--- src/rtl/set_assoc_cache.sv ---
// rtl/set_assoc_cache.sv - N-way set-associative write-back, write-allocate data cache
// One-word lines, true LRU through per-way ages, registered CPU and memory outputs.
module set_assoc_cache #(
  parameter int ADDRESS_WIDTH = 32,
  parameter int DATA_WIDTH    = 32,
  parameter int SET_WIDTH     = 2,
  parameter int WAYS          = 2,
  parameter int COUNTER_WIDTH = 16
) (
  input  logic                     clk_i,
  input  logic                     rst_i,
  input  logic                     cpu_req_i,
  input  logic                     cpu_wen_i,
  input  logic [ADDRESS_WIDTH-1:0] cpu_addr_i,
  input  logic [DATA_WIDTH-1:0]    cpu_wdata_i,
  output logic [DATA_WIDTH-1:0]    cpu_rdata_o,
  output logic                     cpu_done_o,
  output logic                     mem_req_o,
  output logic                     mem_wen_o,
  output logic [ADDRESS_WIDTH-1:0] mem_addr_o,
  output logic [DATA_WIDTH-1:0]    mem_wdata_o,
  input  logic [DATA_WIDTH-1:0]    mem_rdata_i,
  input  logic                     mem_ack_i,
  output logic [COUNTER_WIDTH-1:0] hit_count_o,
  output logic [COUNTER_WIDTH-1:0] miss_count_o
);
  localparam int SETS      = 1 << SET_WIDTH;
  localparam int TAG_WIDTH = ADDRESS_WIDTH - SET_WIDTH - 2;
  localparam int WAY_W     = $clog2(WAYS);

  typedef enum logic [2:0] {IDLE, LOOKUP, WRITEBACK, FILL, RESPOND} state_t;
  state_t state_q, state_d;

  logic [ADDRESS_WIDTH-3:0] addr_q;
  logic                     wen_q;
  logic [DATA_WIDTH-1:0]    wdata_q;
  logic [WAY_W-1:0]         victim_q;

  logic [WAYS-1:0]       valid_q [SETS];
  logic [WAYS-1:0]       dirty_q [SETS];
  logic [WAY_W-1:0]      age_q   [SETS][WAYS];
  logic [TAG_WIDTH-1:0]  tag_q   [SETS][WAYS];
  logic [DATA_WIDTH-1:0] data_q  [SETS][WAYS];

  logic                     done_q, mem_req_q, mem_wen_q;
  logic [DATA_WIDTH-1:0]    rdata_q, mem_wdata_q;
  logic [ADDRESS_WIDTH-1:0] mem_addr_q;
  logic [COUNTER_WIDTH-1:0] hit_cnt_q, miss_cnt_q;

  logic [SET_WIDTH-1:0] set_idx;
  logic [TAG_WIDTH-1:0] req_tag;
  logic                 ack, unused_addr_lsbs;
  logic                 hit, vic_found;
  logic [WAY_W-1:0]     hit_way, vic_way;

  logic                  touch_en, install_en, install_dirty, wr_hit_en, inv_en, hit_inc, miss_inc;
  logic [WAY_W-1:0]      touch_way, install_way;
  logic [DATA_WIDTH-1:0] install_data;

  assign set_idx          = addr_q[SET_WIDTH-1:0];
  assign req_tag          = addr_q[ADDRESS_WIDTH-3:SET_WIDTH];
  assign ack              = mem_ack_i & mem_req_q;
  assign unused_addr_lsbs = ^cpu_addr_i[1:0];

  always_comb begin
    hit       = 1'b0;
    hit_way   = '0;
    vic_found = 1'b0;
    vic_way   = '0;
    for (int w = 0; w < WAYS; w++) begin
      if (valid_q[set_idx][w] && tag_q[set_idx][w] == req_tag) begin
        hit     = 1'b1;
        hit_way = WAY_W'(w);
      end
    end
    // Descending scan so the lowest-index invalid way wins.
    for (int w = WAYS - 1; w >= 0; w--) begin
      if (!valid_q[set_idx][w]) begin
        vic_found = 1'b1;
        vic_way   = WAY_W'(w);
      end
    end
    if (!vic_found) begin
      for (int w = 0; w < WAYS; w++) begin
        if (age_q[set_idx][w] == WAY_W'(WAYS - 1)) vic_way = WAY_W'(w);
      end
    end
  end

  always_comb begin
    state_d       = state_q;
    touch_en      = 1'b0;
    touch_way     = hit_way;
    install_en    = 1'b0;
    install_way   = victim_q;
    install_dirty = 1'b1;
    install_data  = wdata_q;
    wr_hit_en     = 1'b0;
    inv_en        = 1'b0;
    hit_inc       = 1'b0;
    miss_inc      = 1'b0;
    case (state_q)
      IDLE: if (cpu_req_i && !done_q) state_d = LOOKUP;
      LOOKUP: begin
        if (hit) begin
          hit_inc   = 1'b1;
          touch_en  = 1'b1;
          wr_hit_en = wen_q;
          state_d   = RESPOND;
        end else begin
          miss_inc = 1'b1;
          if (valid_q[set_idx][vic_way] && dirty_q[set_idx][vic_way]) begin
            state_d = WRITEBACK;
          end else if (wen_q) begin
            install_en  = 1'b1;
            install_way = vic_way;
            touch_en    = 1'b1;
            touch_way   = vic_way;
            state_d     = RESPOND;
          end else begin
            state_d = FILL;
          end
        end
      end
      WRITEBACK: begin
        if (ack) begin
          inv_en = 1'b1;
          if (wen_q) begin
            install_en = 1'b1;
            touch_en   = 1'b1;
            touch_way  = victim_q;
            state_d    = RESPOND;
          end else begin
            state_d = FILL;
          end
        end
      end
      FILL: begin
        if (ack) begin
          install_en    = 1'b1;
          install_dirty = 1'b0;
          install_data  = mem_rdata_i;
          touch_en      = 1'b1;
          touch_way     = victim_q;
          state_d       = RESPOND;
        end
      end
      RESPOND: state_d = IDLE;
      default: state_d = IDLE;
    endcase
  end

  always_ff @(posedge clk_i or posedge rst_i) begin
    if (rst_i) begin
      state_q     <= IDLE;
      addr_q      <= '0;
      wen_q       <= 1'b0;
      wdata_q     <= '0;
      victim_q    <= '0;
      done_q      <= 1'b0;
      rdata_q     <= '0;
      mem_req_q   <= 1'b0;
      mem_wen_q   <= 1'b0;
      mem_addr_q  <= '0;
      mem_wdata_q <= '0;
      hit_cnt_q   <= '0;
      miss_cnt_q  <= '0;
      for (int s = 0; s < SETS; s++) begin
        valid_q[s] <= '0;
        dirty_q[s] <= '0;
        for (int w = 0; w < WAYS; w++) age_q[s][w] <= WAY_W'(w);
      end
    end else begin
      state_q <= state_d;
      done_q  <= (state_d == RESPOND);
      if (state_q == IDLE && state_d == LOOKUP) begin
        addr_q  <= cpu_addr_i[ADDRESS_WIDTH-1:2];
        wen_q   <= cpu_wen_i;
        wdata_q <= cpu_wdata_i;
      end
      if (miss_inc) victim_q <= vic_way;
      if (state_q == LOOKUP && hit && !wen_q) rdata_q <= data_q[set_idx][hit_way];
      if (state_q == FILL && ack) rdata_q <= mem_rdata_i;
      // Memory outputs only move on entry to a memory state, or drop after the ack.
      if (state_d == WRITEBACK && state_q != WRITEBACK) begin
        mem_req_q   <= 1'b1;
        mem_wen_q   <= 1'b1;
        mem_addr_q  <= {tag_q[set_idx][vic_way], set_idx, 2'b00};
        mem_wdata_q <= data_q[set_idx][vic_way];
      end else if (state_d == FILL && state_q != FILL) begin
        mem_req_q  <= 1'b1;
        mem_wen_q  <= 1'b0;
        mem_addr_q <= {addr_q, 2'b00};
      end else if (ack) begin
        mem_req_q <= 1'b0;
      end
      if (hit_inc && hit_cnt_q != '1) hit_cnt_q <= hit_cnt_q + 1'b1;
      if (miss_inc && miss_cnt_q != '1) miss_cnt_q <= miss_cnt_q + 1'b1;
      if (inv_en) valid_q[set_idx][victim_q] <= 1'b0;
      if (install_en) begin
        valid_q[set_idx][install_way] <= 1'b1;
        dirty_q[set_idx][install_way] <= install_dirty;
      end
      if (wr_hit_en) dirty_q[set_idx][hit_way] <= 1'b1;
      if (touch_en) begin
        for (int w = 0; w < WAYS; w++) begin
          if (age_q[set_idx][w] < age_q[set_idx][touch_way])
            age_q[set_idx][w] <= age_q[set_idx][w] + 1'b1;
        end
        age_q[set_idx][touch_way] <= '0;
      end
    end
  end

  always_ff @(posedge clk_i) begin
    if (install_en) begin
      tag_q[set_idx][install_way]  <= req_tag;
      data_q[set_idx][install_way] <= install_data;
    end
    if (wr_hit_en) data_q[set_idx][hit_way] <= wdata_q;
  end

  assign cpu_done_o   = done_q;
  assign cpu_rdata_o  = rdata_q;
  assign mem_req_o    = mem_req_q;
  assign mem_wen_o    = mem_wen_q;
  assign mem_addr_o   = mem_addr_q;
  assign mem_wdata_o  = mem_wdata_q;
  assign hit_count_o  = hit_cnt_q;
  assign miss_count_o = miss_cnt_q;
endmodule

--- config.mk ---
export PLATFORM = asap7
export DESIGN_NAME = set_assoc_cache
export DESIGN_NICKNAME = d
export VERILOG_FILES = /design/src/rtl/set_assoc_cache.sv
export SDC_FILE = /design/constraint.sdc
export NUM_CORES = 1
export LEC_CHECK = 0
export BUFFER_PORTS_ARGS = -buffer_cell BUFx2_ASAP7_75t_R
export CORE_MARGIN = 0.5
export CORE_UTILIZATION = 35
export CORNER = TC
export CTS_BUF_LIST = BUFx2_ASAP7_75t_R
export CTS_CLUSTER_DIAMETER = 25
export CTS_CLUSTER_SIZE = 12
export DETAILED_ROUTE_END_ITERATION = 7
export SETUP_SLACK_MARGIN = 5.0
export SLEW_MARGIN = 25
export SYNTH_ARGS = -nofsm -noshare
export SYNTH_HDL_FRONTEND = slang
export SYNTH_SLANG_ARGS = --single-unit
--- constraint.sdc ---
# times in ps, capacitances in fF
create_clock -name clk_i -period 1260 [get_ports clk_i]
set_input_delay 252 -clock clk_i [delete_from_list [all_inputs] [get_ports clk_i]]
set_output_delay 252 -clock clk_i [all_outputs]
set_load 2 [all_outputs]
==> metrics.txt, run 1 <==
Chip Width=approximately 40 um; WP data arrival=1043 ps; commonest non-fill, non-tap cells in the layout=DFFHQNx1, INVx1, AOI21x1; Post-DP HPWL=8.05 mm; Setup Crit Path Kind=reg2reg; leading cell type in the layout, fill and taps excluded=DFFHQNx1; Post-synth ARST share=0.313; worst setup path endpoint=data_q[2][29]$_DFFE_PP_; M4 WL post-DR=about 1.2 mm; Clock Tree Root=BUFx2; dominant cell type by area after synthesis=DFFHQNx1; clock share of power=0.087; Peak VDD IR=approximately 3.8 mV; Net Sw Frac=0.421; Worst-path clk slew=43 ps; sum of buffers and inverters on the critical path=5; Final Max Slew Viols=0; gr ovfl total=0; PD cells=roughly 6300 nW/um2; Ports=about 230; synth warn=1; FF-to-FF path depth=15; Reg2Reg Setup Slack=~330 ps; crit share post-route=0.738; wire per inst=approximately 3 um; total track usage=0.0990; WHS=approximately 49 ps; Slowest-stage cell, CP=DFFASRHQNx1; headroom to the max-slew limit=0.239; DIE AREA=1600 um2; via/cell ratio=a little over 8; number of global-route vias before repair=32700; CTS tree=built; FP Rows=about 140; worst-skew pair later-pin latency=approximately 140 ps; Worst path depth=15; DRC errors left=0; maxcap violations=0; M4 layer usage reported by global route=0.0233; final worst clock skew=around 16 ps; worst setup path start=addr_q[1]$_DFFE_PP0P_; largest net degree at the start of global routing=about 130; first-pass GRT wire length=19.8 mm; Comb pwr share=0.526; Antenna Nets Post-Route=0; Max Root-Sink Buffers=3; Avg Synthesized Cell Area=0.134 um2; GP Congestion=~0.55; share of cells above drive strength 1=0.309; Critical R2R Capture=data_q[2][29]$_DFFE_PP_; Diodes inserted=0; status=complete, no violations; Post-Route WL=~14 mm; largest cells by area after synthesis=DFFHQNx1, DFFASRHQNx1, AOI21x1; drt pass-1 iters=4; Final Hold Fails=0; DR iter-0 viols=between 800 and 900; Mapped Area=approximately 530 um2; M2 global-route usage=0.244; CP Cell Sequence=BUFx6f, BUFx6f, NAND2x1, OA211x2, AO21x1, XOR2x2, AND2x2, AND4x2, AND2x2, AND3x1, BUFx6f, BUFx24, OAI21x1, BUFx3, AOI21x1; CTS Hold Bufs=0; core area=about 1500 um2; Die Y=40.0 um; DRT M2 WL=5.47 mm; P&R area growth vs syn=4.30%; Critical Path Max Stage Delay=88 ps; measured slew at the worst slew-check pin=approximately 240 ps; CTS buffer count=roughly 70; Internal Power=about 2000 uW; cell family with most CP delay=buffers and inverters; Fmax=approximately 1.1 GHz; Filler Cell Count=roughly 7300; Worst Hold Class=reg2reg; Setup crit end kind=flop; Port Buf Inserts=227; Starting Density=0.351; Syn Inst Count=3984; H-tree depth=3; Cell variety after synth=42; RSZ-0062 raised after global routing=false; Seq pwr share=0.387; minimum clock period after layout=929 ps; setup TNS=0 ps; post-synth top area share=0.263; power consumption=3510 uW; Synth Flop Type=DFFHQNx1; Pleak=between 0.4 and 0.5 uW; grt peak-use layer=M2; final setup vio count=0; via count=approximately 38000; R2R Path Start=addr_q[1]$_DFFE_PP0P_; worst-path maximum fanout=between 100 and 150; Most common cell on crit path=BUFx6f; NetSw=1480 uW; Setup Buffers After CTS=0; CTS Sinks=around 700; critical path startpoint category=flop; sequential-to-total area share from yosys stat=0.419; post-cts resize count=0; DR WL M3=6.58 mm; WP data required=1373 ps; Nets=4279; M3 GRT Util=0.199; post-synthesis register bit count=~700
per-layer routing:
metal | share of wire | vias to the layer above
M7 | 0 | -
M6 | 0 | 0
M5 | 0.018 | 0
M4 | 0.090 | 273
M3 | 0.49 | 1998
M2 | 0.40 | 21600
M1 | - | 13800
flip-flops by register name, indices dropped and copies added, names as in the netlist:
signal        flops
data_q          256
tag_q           224
cpu_rdata_o      32
mem_wdata_o      32
wdata_q          32
addr_q           30
mem_addr_o       30
hit_count_o      16
miss_count_o     16
age_q             8
dirty_q           8
valid_q           8
state_q           2
cpu_done_o        1
mem_req_o         1
mem_wen_o         1
victim_q          1
wen_q             1
how the worst min path moves through the flow:
stage / to / depth (start not counted) / slack (ps) / startpoint
2_1_floorplan: data_q[0][0]$_DFFE_PP_ / 1 / 50 / data_q[0][0]$_DFFE_PP_
3_3_place_gp: data_q[1][15]$_DFFE_PP_ / 1 / 51 / data_q[1][15]$_DFFE_PP_
3_5_place_dp: tag_q[1][13]$_DFFE_PP_ / 1 / 52 / tag_q[1][13]$_DFFE_PP_
4_1_cts: data_q[1][15]$_DFFE_PP_ / 1 / 50 / data_q[1][15]$_DFFE_PP_
5_1_grt: data_q[1][1]$_DFFE_PP_ / 1 / 51 / data_q[1][1]$_DFFE_PP_
6_report: data_q[1][15]$_DFFE_PP_ / 1 / 49 / data_q[1][15]$_DFFE_PP_
cell type report:
type                    count  area, um2  area share
tie cells                 221       9.67      0.0174
flip-flops and latches    699        223       0.402
clock buffers             105       7.65      0.0138
well taps                 361       10.5      0.0190
inverters                 387       17.1      0.0308
multi-input cells        2513        261       0.471
clock inverters             6      0.437    0.000788
repair buffers            288       25.0      0.0451
stage by stage:
| stage | utilization | instances | cell area, um2 | setup slack, ps |
|---|---|---|---|---|
| final | 0.366 | 4580 | 555 | 331 |
| after floorplan | - | 4203 | 541 | 171 |
| after global placement | 0.359 | 4461 | 544 | 349 |
| after detailed placement | 0.359 | 4461 | 544 | 347 |
| after CTS | 0.365 | 4572 | 552 | 328 |
| after global routing | 0.366 | 4580 | 555 | 312 |
power by group through the flow:
stage | sequential [uW] | combinational, uW | clock, uW
floorplan | 1330 | 1640 | 0
global placement | 1390 | 1820 | 0
detailed placement | 1390 | 1820 | 0
CTS | 1360 | 1830 | 311
global route | 1380 | 1930 | 331
finish | 1360 | 1850 | 306
cells in the mapped netlist, drive strengths merged (13+ instances only):
cell type    n
NOR2        83
XNOR2       30
OA211      296
BUF        383
XOR2        30
AND2       139
OA21       310
OR3         49
OR4        141
INV        387
AND3       216
OA31        33
NAND2      331
AO221       28
AND4        13
AOI21      377
AO21       268
DFFASRHQN  219
DFFHQN     480
OAI21       59
OR2         54
AOI22       14
cell families after synthesis:
| logic type | after synthesis | share of synthesized area |
|---|---|---|
| XOR/XNOR | 60 | 0.0181 |
| AO/OA/AOI/OAI | 1403 | 0.294 |
| flip-flops | 699 | 0.419 |
| AND/OR/NAND/NOR | 1050 | 0.179 |
| other | 2 | 0.000164 |
| buffers and inverters | 770 | 0.0892 |
No activity file was read; power rests on OpenSTA's default activity.
==> run 2: changes to the inputs <==
==> constraint.sdc (replaced) <==
# times in ps, capacitances in fF
create_clock -name clk_i -period 846 [get_ports clk_i]
set_input_delay 169.2 -clock clk_i [delete_from_list [all_inputs] [get_ports clk_i]]
set_output_delay 169.2 -clock clk_i [all_outputs]
set_load 2 [all_outputs]
==> metrics.txt, run 2 (synthesis gave the netlist of run 1 again) <==
power consumption=about 5200 uW; Filler Cell Count=approximately 7300; Diodes inserted=0; worst-skew pair later-pin latency=about 140 ps; R2R Path Start=addr_q[1]$_DFFE_PP0P_; sum of buffers and inverters on the critical path=2; Slowest-stage cell, CP=DFFASRHQNx1; DRC errors left=0; leading cell type in the layout, fill and taps excluded=DFFHQNx1; Post-DP HPWL=8.34 mm; Peak VDD IR=a little over 6 mV; crit share post-route=0.906; Chip Width=about 40 um; WP data required=965 ps; number of global-route vias before repair=between 30000 and 40000; WHS=roughly 40 ps; WP data arrival=around 890 ps; Die Y=about 40 um; cell family with most CP delay=compound AO/OA/AOI/OAI gates; DIE AREA=around 1600 um2; core area=1510 um2; Setup Buffers After CTS=0; commonest non-fill, non-tap cells in the layout=DFFHQNx1, INVx1, AOI21x1; Top Registers=data_q x256, tag_q x224; CP Cell Sequence=BUFx6f, NAND2x1, OA211x2, AO21x1, XOR2x2, AND4x1, AND5x1, AOI22x1, AO32x2, NAND2x1, BUFx3, OA21x2; critical path startpoint category=flop; Antenna Nets Post-Route=0; Fmax=roughly 1.3 GHz; Comb pwr share=0.526; Setup crit end kind=flop; Post-Route WL=between 10 and 15 mm; Nets=about 4300; M3 GRT Util=0.202; max FFs per register=roughly 260; Most common cell on crit path=NAND2x1; Top reg by flops=data_q; GP Congestion=~0.55; NetSw=2210 uW; total track usage=0.100; status=complete, no violations; CTS Sinks=roughly 700; worst-path maximum fanout=67; RSZ-0062 raised after global routing=false; Net Sw Frac=0.421; CTS Hold Bufs=0; PD cells=approximately 9400 nW/um2; Internal Power=3040 uW; Clock Tree Root=BUFx2; Final Max Slew Viols=0; first-pass GRT wire length=~20 mm; Final Worst Setup Slack=79.7 ps; Pleak=~0.45 uW; Ports=roughly 230; Design Area, Final=around 560 um2; Port Buf Inserts=227; via count=approximately 38000; headroom to the max-slew limit=0.186; measured slew at the worst slew-check pin=~260 ps; wire per inst=2.97 um; drt pass-1 iters=4; P&R area growth vs syn=4.73%; largest net degree at the start of global routing=129; CTS tree=built; gr ovfl total=0; FP Rows=around 140; CTS buffer count=slightly below 70; minimum clock period after layout=766 ps; Worst-path clk slew=around 46 ps; final worst clock skew=~17 ps; pre-CTS setup slack=between 100 and 150 ps; Max Root-Sink Buffers=3; share of cells above drive strength 1=0.314; worst setup path start=addr_q[1]$_DFFE_PP0P_; Setup Crit Path Kind=reg2reg; clock share of power=0.087; post-cts resize count=0; grt peak-use layer=M2; placed cell areas=around 550 um2; DR iter-0 viols=roughly 830; H-tree depth=3; Worst Hold Class=in2async; Critical Path Max Stage Delay=between 100 and 150 ps; final setup vio count=0; maxcap violations=0; setup TNS=0 ps; via/cell ratio=about 8.2; Final Hold Fails=0; Starting Density=0.351; M2 global-route usage=0.245; Seq pwr share=0.387; M4 layer usage reported by global route=0.0249
==> run 2: final cells by class <==
type                       count  area (um2)  share of cell area
clock buffer                 106        7.73              0.0139
timing repair buffer         315        27.2              0.0489
tie                          221        9.67              0.0174
clock inverter                 6       0.437            0.000785
inverter                     387        17.1              0.0307
sequential                   699         223               0.400
tap                          361        10.5              0.0189
multi-input combinational   2513         261               0.469
==> run 2: final timing paths <==
| check | slack, ps | cells after the start | endpoint |
|---|---|---|---|
| worst max register to register | 80 | 12 | tag_q[2][22]$_DFFE_PP_ |
| min in group clk_i | 44 | 2 | wdata_q[9]$_DFFE_PP0P_ |
| worst min-delay path | 40 | 2 | mem_wdata_o[21]$_DFFE_PP0P_ |
| worst min register to register | 49 | 1 | data_q[1][20]$_DFFE_PP_ |
| max in group asynchronous | 617 | 4 | mem_addr_o[12]$_DFFE_PP0P_ |
| worst max-delay path | 80 | 12 | tag_q[2][22]$_DFFE_PP_ |
==> run 2: per-layer routing <==
layer / wire, um / vias to the layer above
M1: - / 13900
M7: 0 / -
M6: 0 / 0
M2: 5480 / 21500
M5: 236 / 0
M4: 1320 / 271
M3: 6640 / 2109
==> run 2: power by group through the flow <==
| stage | Sequential (uW) | Clock (uW) | Combinational, uW |
|---|---|---|---|
| floorplan | 1970 | 0 | 2450 |
| global placement | 2070 | 0 | 2730 |
| detailed placement | 2080 | 0 | 2740 |
| CTS | 2030 | 466 | 2740 |
| global route | 2060 | 495 | 2880 |
| finish | 2030 | 457 | 2760 |
==> run 2: through the flow <==
step,utilization,std cells
6_report,0.368,4608
3_5_place_dp,0.362,4491
4_1_cts,0.367,4603
2_1_floorplan,-,4203
3_3_place_gp,0.362,4491
5_1_grt,0.368,4608
==> run 3: changes to the inputs <==
--- a/config.mk
+++ b/config.mk
@@ -13,6 +13,7 @@
 export CTS_CLUSTER_DIAMETER = 25
 export CTS_CLUSTER_SIZE = 12
 export DETAILED_ROUTE_END_ITERATION = 7
+export RECOVER_POWER = 100
 export SETUP_SLACK_MARGIN = 5.0
 export SLEW_MARGIN = 25
 export SYNTH_ARGS = -nofsm -noshare
==> metrics.txt, run 3 (synthesis gave the netlist of run 1 again) <==
status=complete, but fails checks; violated checks=max-capacitance violations, max-slew violations; worst-path maximum fanout=26; Final Max Slew Viols=about 250; final worst clock skew=~17 ps; crit share post-route=0.937; Top Registers=data_q x256, tag_q x224; Slowest-stage cell, CP=DFFASRHQNx1; WHS=~44 ps; core area=roughly 1500 um2; via count=between 30000 and 40000; M4 WL post-DR=1.34 mm; drt pass-1 iters=6; measured slew at the worst slew-check pin=between 600 and 700 ps; Peak VDD IR=6.04 mV; first-pass GRT wire length=about 20 mm; minimum clock period after layout=just under 800 ps; Setup Crit Path Kind=reg2reg; headroom to the max-slew limit=-1.07; Clock Tree Root=BUFx2; Port Buf Inserts=around 230; post-cts resize count=0; FP Rows=about 140; via/cell ratio=~8.3; Placed Cells incl. Taps=between 4000 and 5000; Worst Hold Class=in2reg; placed cell areas=around 550 um2; DRT M2 WL=5.47 mm; CTS Sinks=roughly 700; leading cell type in the layout, fill and taps excluded=DFFHQNx1; DRC errors left=0; Die Y=between 30 and 40 um; DIE AREA=between 1500 and 2000 um2; Post-Route WL=around 14 mm; Diodes inserted=0; final setup vio count=0; M2 global-route usage=0.245; Pleak=approximately 0.45 uW; Critical Path Max Stage Delay=around 110 ps; RSZ-0062 raised after global routing=false; max FFs per register=roughly 260; Nets=4306; Top reg by flops=data_q; CTS tree=built; final std cells w/o fill=4608; Antenna Nets Post-Route=0; PD cells=~9500 nW/um2; power consumption=roughly 5200 uW; WP data arrival=912 ps; M4 layer usage reported by global route=0.0249; gr ovfl total=0; GP Congestion=about 0.55; area of the multi-input gates=261 um2; share of cells above drive strength 1=0.313; Post-DP HPWL=8.34 mm; commonest non-fill, non-tap cells in the layout=DFFHQNx1, INVx1, AOI21x1; WP data required=between 900 and 1000 ps; Worst-path clk slew=48 ps; number of global-route vias before repair=approximately 33000; Setup Buffers After CTS=0; M3 GRT Util=0.202; Fmax=approximately 1.3 GHz; Design Area, Final=roughly 560 um2; DR iter-0 viols=809; worst-skew pair later-pin latency=138 ps; total track usage=0.100; Starting Density=0.351; Register Area=~220 um2; CTS buffer count=68; maxcap violations=2; Chip Width=roughly 40 um; CTS Hold Bufs=0; CP Cell Sequence=INVx4, BUFx2, AOI21x1, AO21x1, XOR2x2, AND4x1, AND5x1, AOI22x1, AO32x2, NAND2x1, BUFx3, OA21x2; critical path startpoint category=flop; Final Hold Fails=0; Setup crit end kind=flop; largest net degree at the start of global routing=129; Filler Cell Count=between 7000 and 8000; Ports=~230; wire per inst=2.97 um; grt peak-use layer=M2; DR WL M3=between 6 and 7 mm; Max Root-Sink Buffers=3; H-tree depth=3; P&R area growth vs syn=4.40%; setup TNS=0 ps
==> run 3: changes by cell type in the layout (fill, tap and decap cells not counted), moves of 2 or more <==
cell	change
BUFx2	+27
BUFx3	-15
BUFx6f	-8
BUFx16f	-3
AO32x1	+2
AO32x2	-2
==> run 3: report_power, final <==
group / switching [uW] / total, uW / internal, uW / leakage, uW
clock network: 331 / 458 / 127 / 0.00769
registers: 357 / 2030 / 1670 / 0.145
logic: 1530 / 2760 / 1240 / 0.297
==> run 3: critical path: cells and delay by family, from the launching register on <==
family / cells / cell delay, ps
simple gates: 3 / 184
buf+inv: 3 / 192
compound gates: 5 / 221
xor+xnor: 1 / 41
flops: 1 / 110
==> run 3: cell type report <==
| class | count | area share |
|---|---|---|
| well taps | 361 | 0.0190 |
| multi-input cells | 2513 | 0.471 |
| flip-flops and latches | 699 | 0.402 |
| clock inverters | 6 | 0.000788 |
| repair buffers | 315 | 0.0460 |
| inverters | 387 | 0.0306 |
| clock buffers | 106 | 0.0139 |
| tie cells | 221 | 0.0174 |
==> run 3: path summary, 6_finish.rpt <==
check	slack, ps	cells past startpoint	end	from
worst max-delay path	53	12	tag_q[2][22]$_DFFE_PP_	addr_q[1]$_DFFE_PP0P_
worst min-delay path	44	2	wdata_q[9]$_DFFE_PP0P_	cpu_wdata_i[9]
worst max register to register	53	12	tag_q[2][22]$_DFFE_PP_	addr_q[1]$_DFFE_PP0P_
worst min register to register	49	1	data_q[1][22]$_DFFE_PP_	data_q[1][22]$_DFFE_PP_
max in group asynchronous	366	4	addr_q[7]$_DFFE_PP0P_	rst_i
min in group asynchronous	152	2	mem_wdata_o[21]$_DFFE_PP0P_	rst_i
==> run 3: layer usage <==
layer / vias to the layer above / part of all wire
M3: 2219 / 0.49
M5: 0 / 0.018
M7: - / 0
M6: 0 / 0
M1: 13900 / -
M4: 271 / 0.098
M2: 21700 / 0.40
==> run 3: through the flow <==
| step | setup WS, ps | utilization |
|---|---|---|
| 2_1_floorplan | 257 | - |
| 3_3_place_gp | 109 | 0.362 |
| 3_5_place_dp | 107 | 0.362 |
| 4_1_cts | 101 | 0.367 |
| 5_1_grt | 39.7 | 0.367 |
| 6_report | 53.1 | 0.367 |
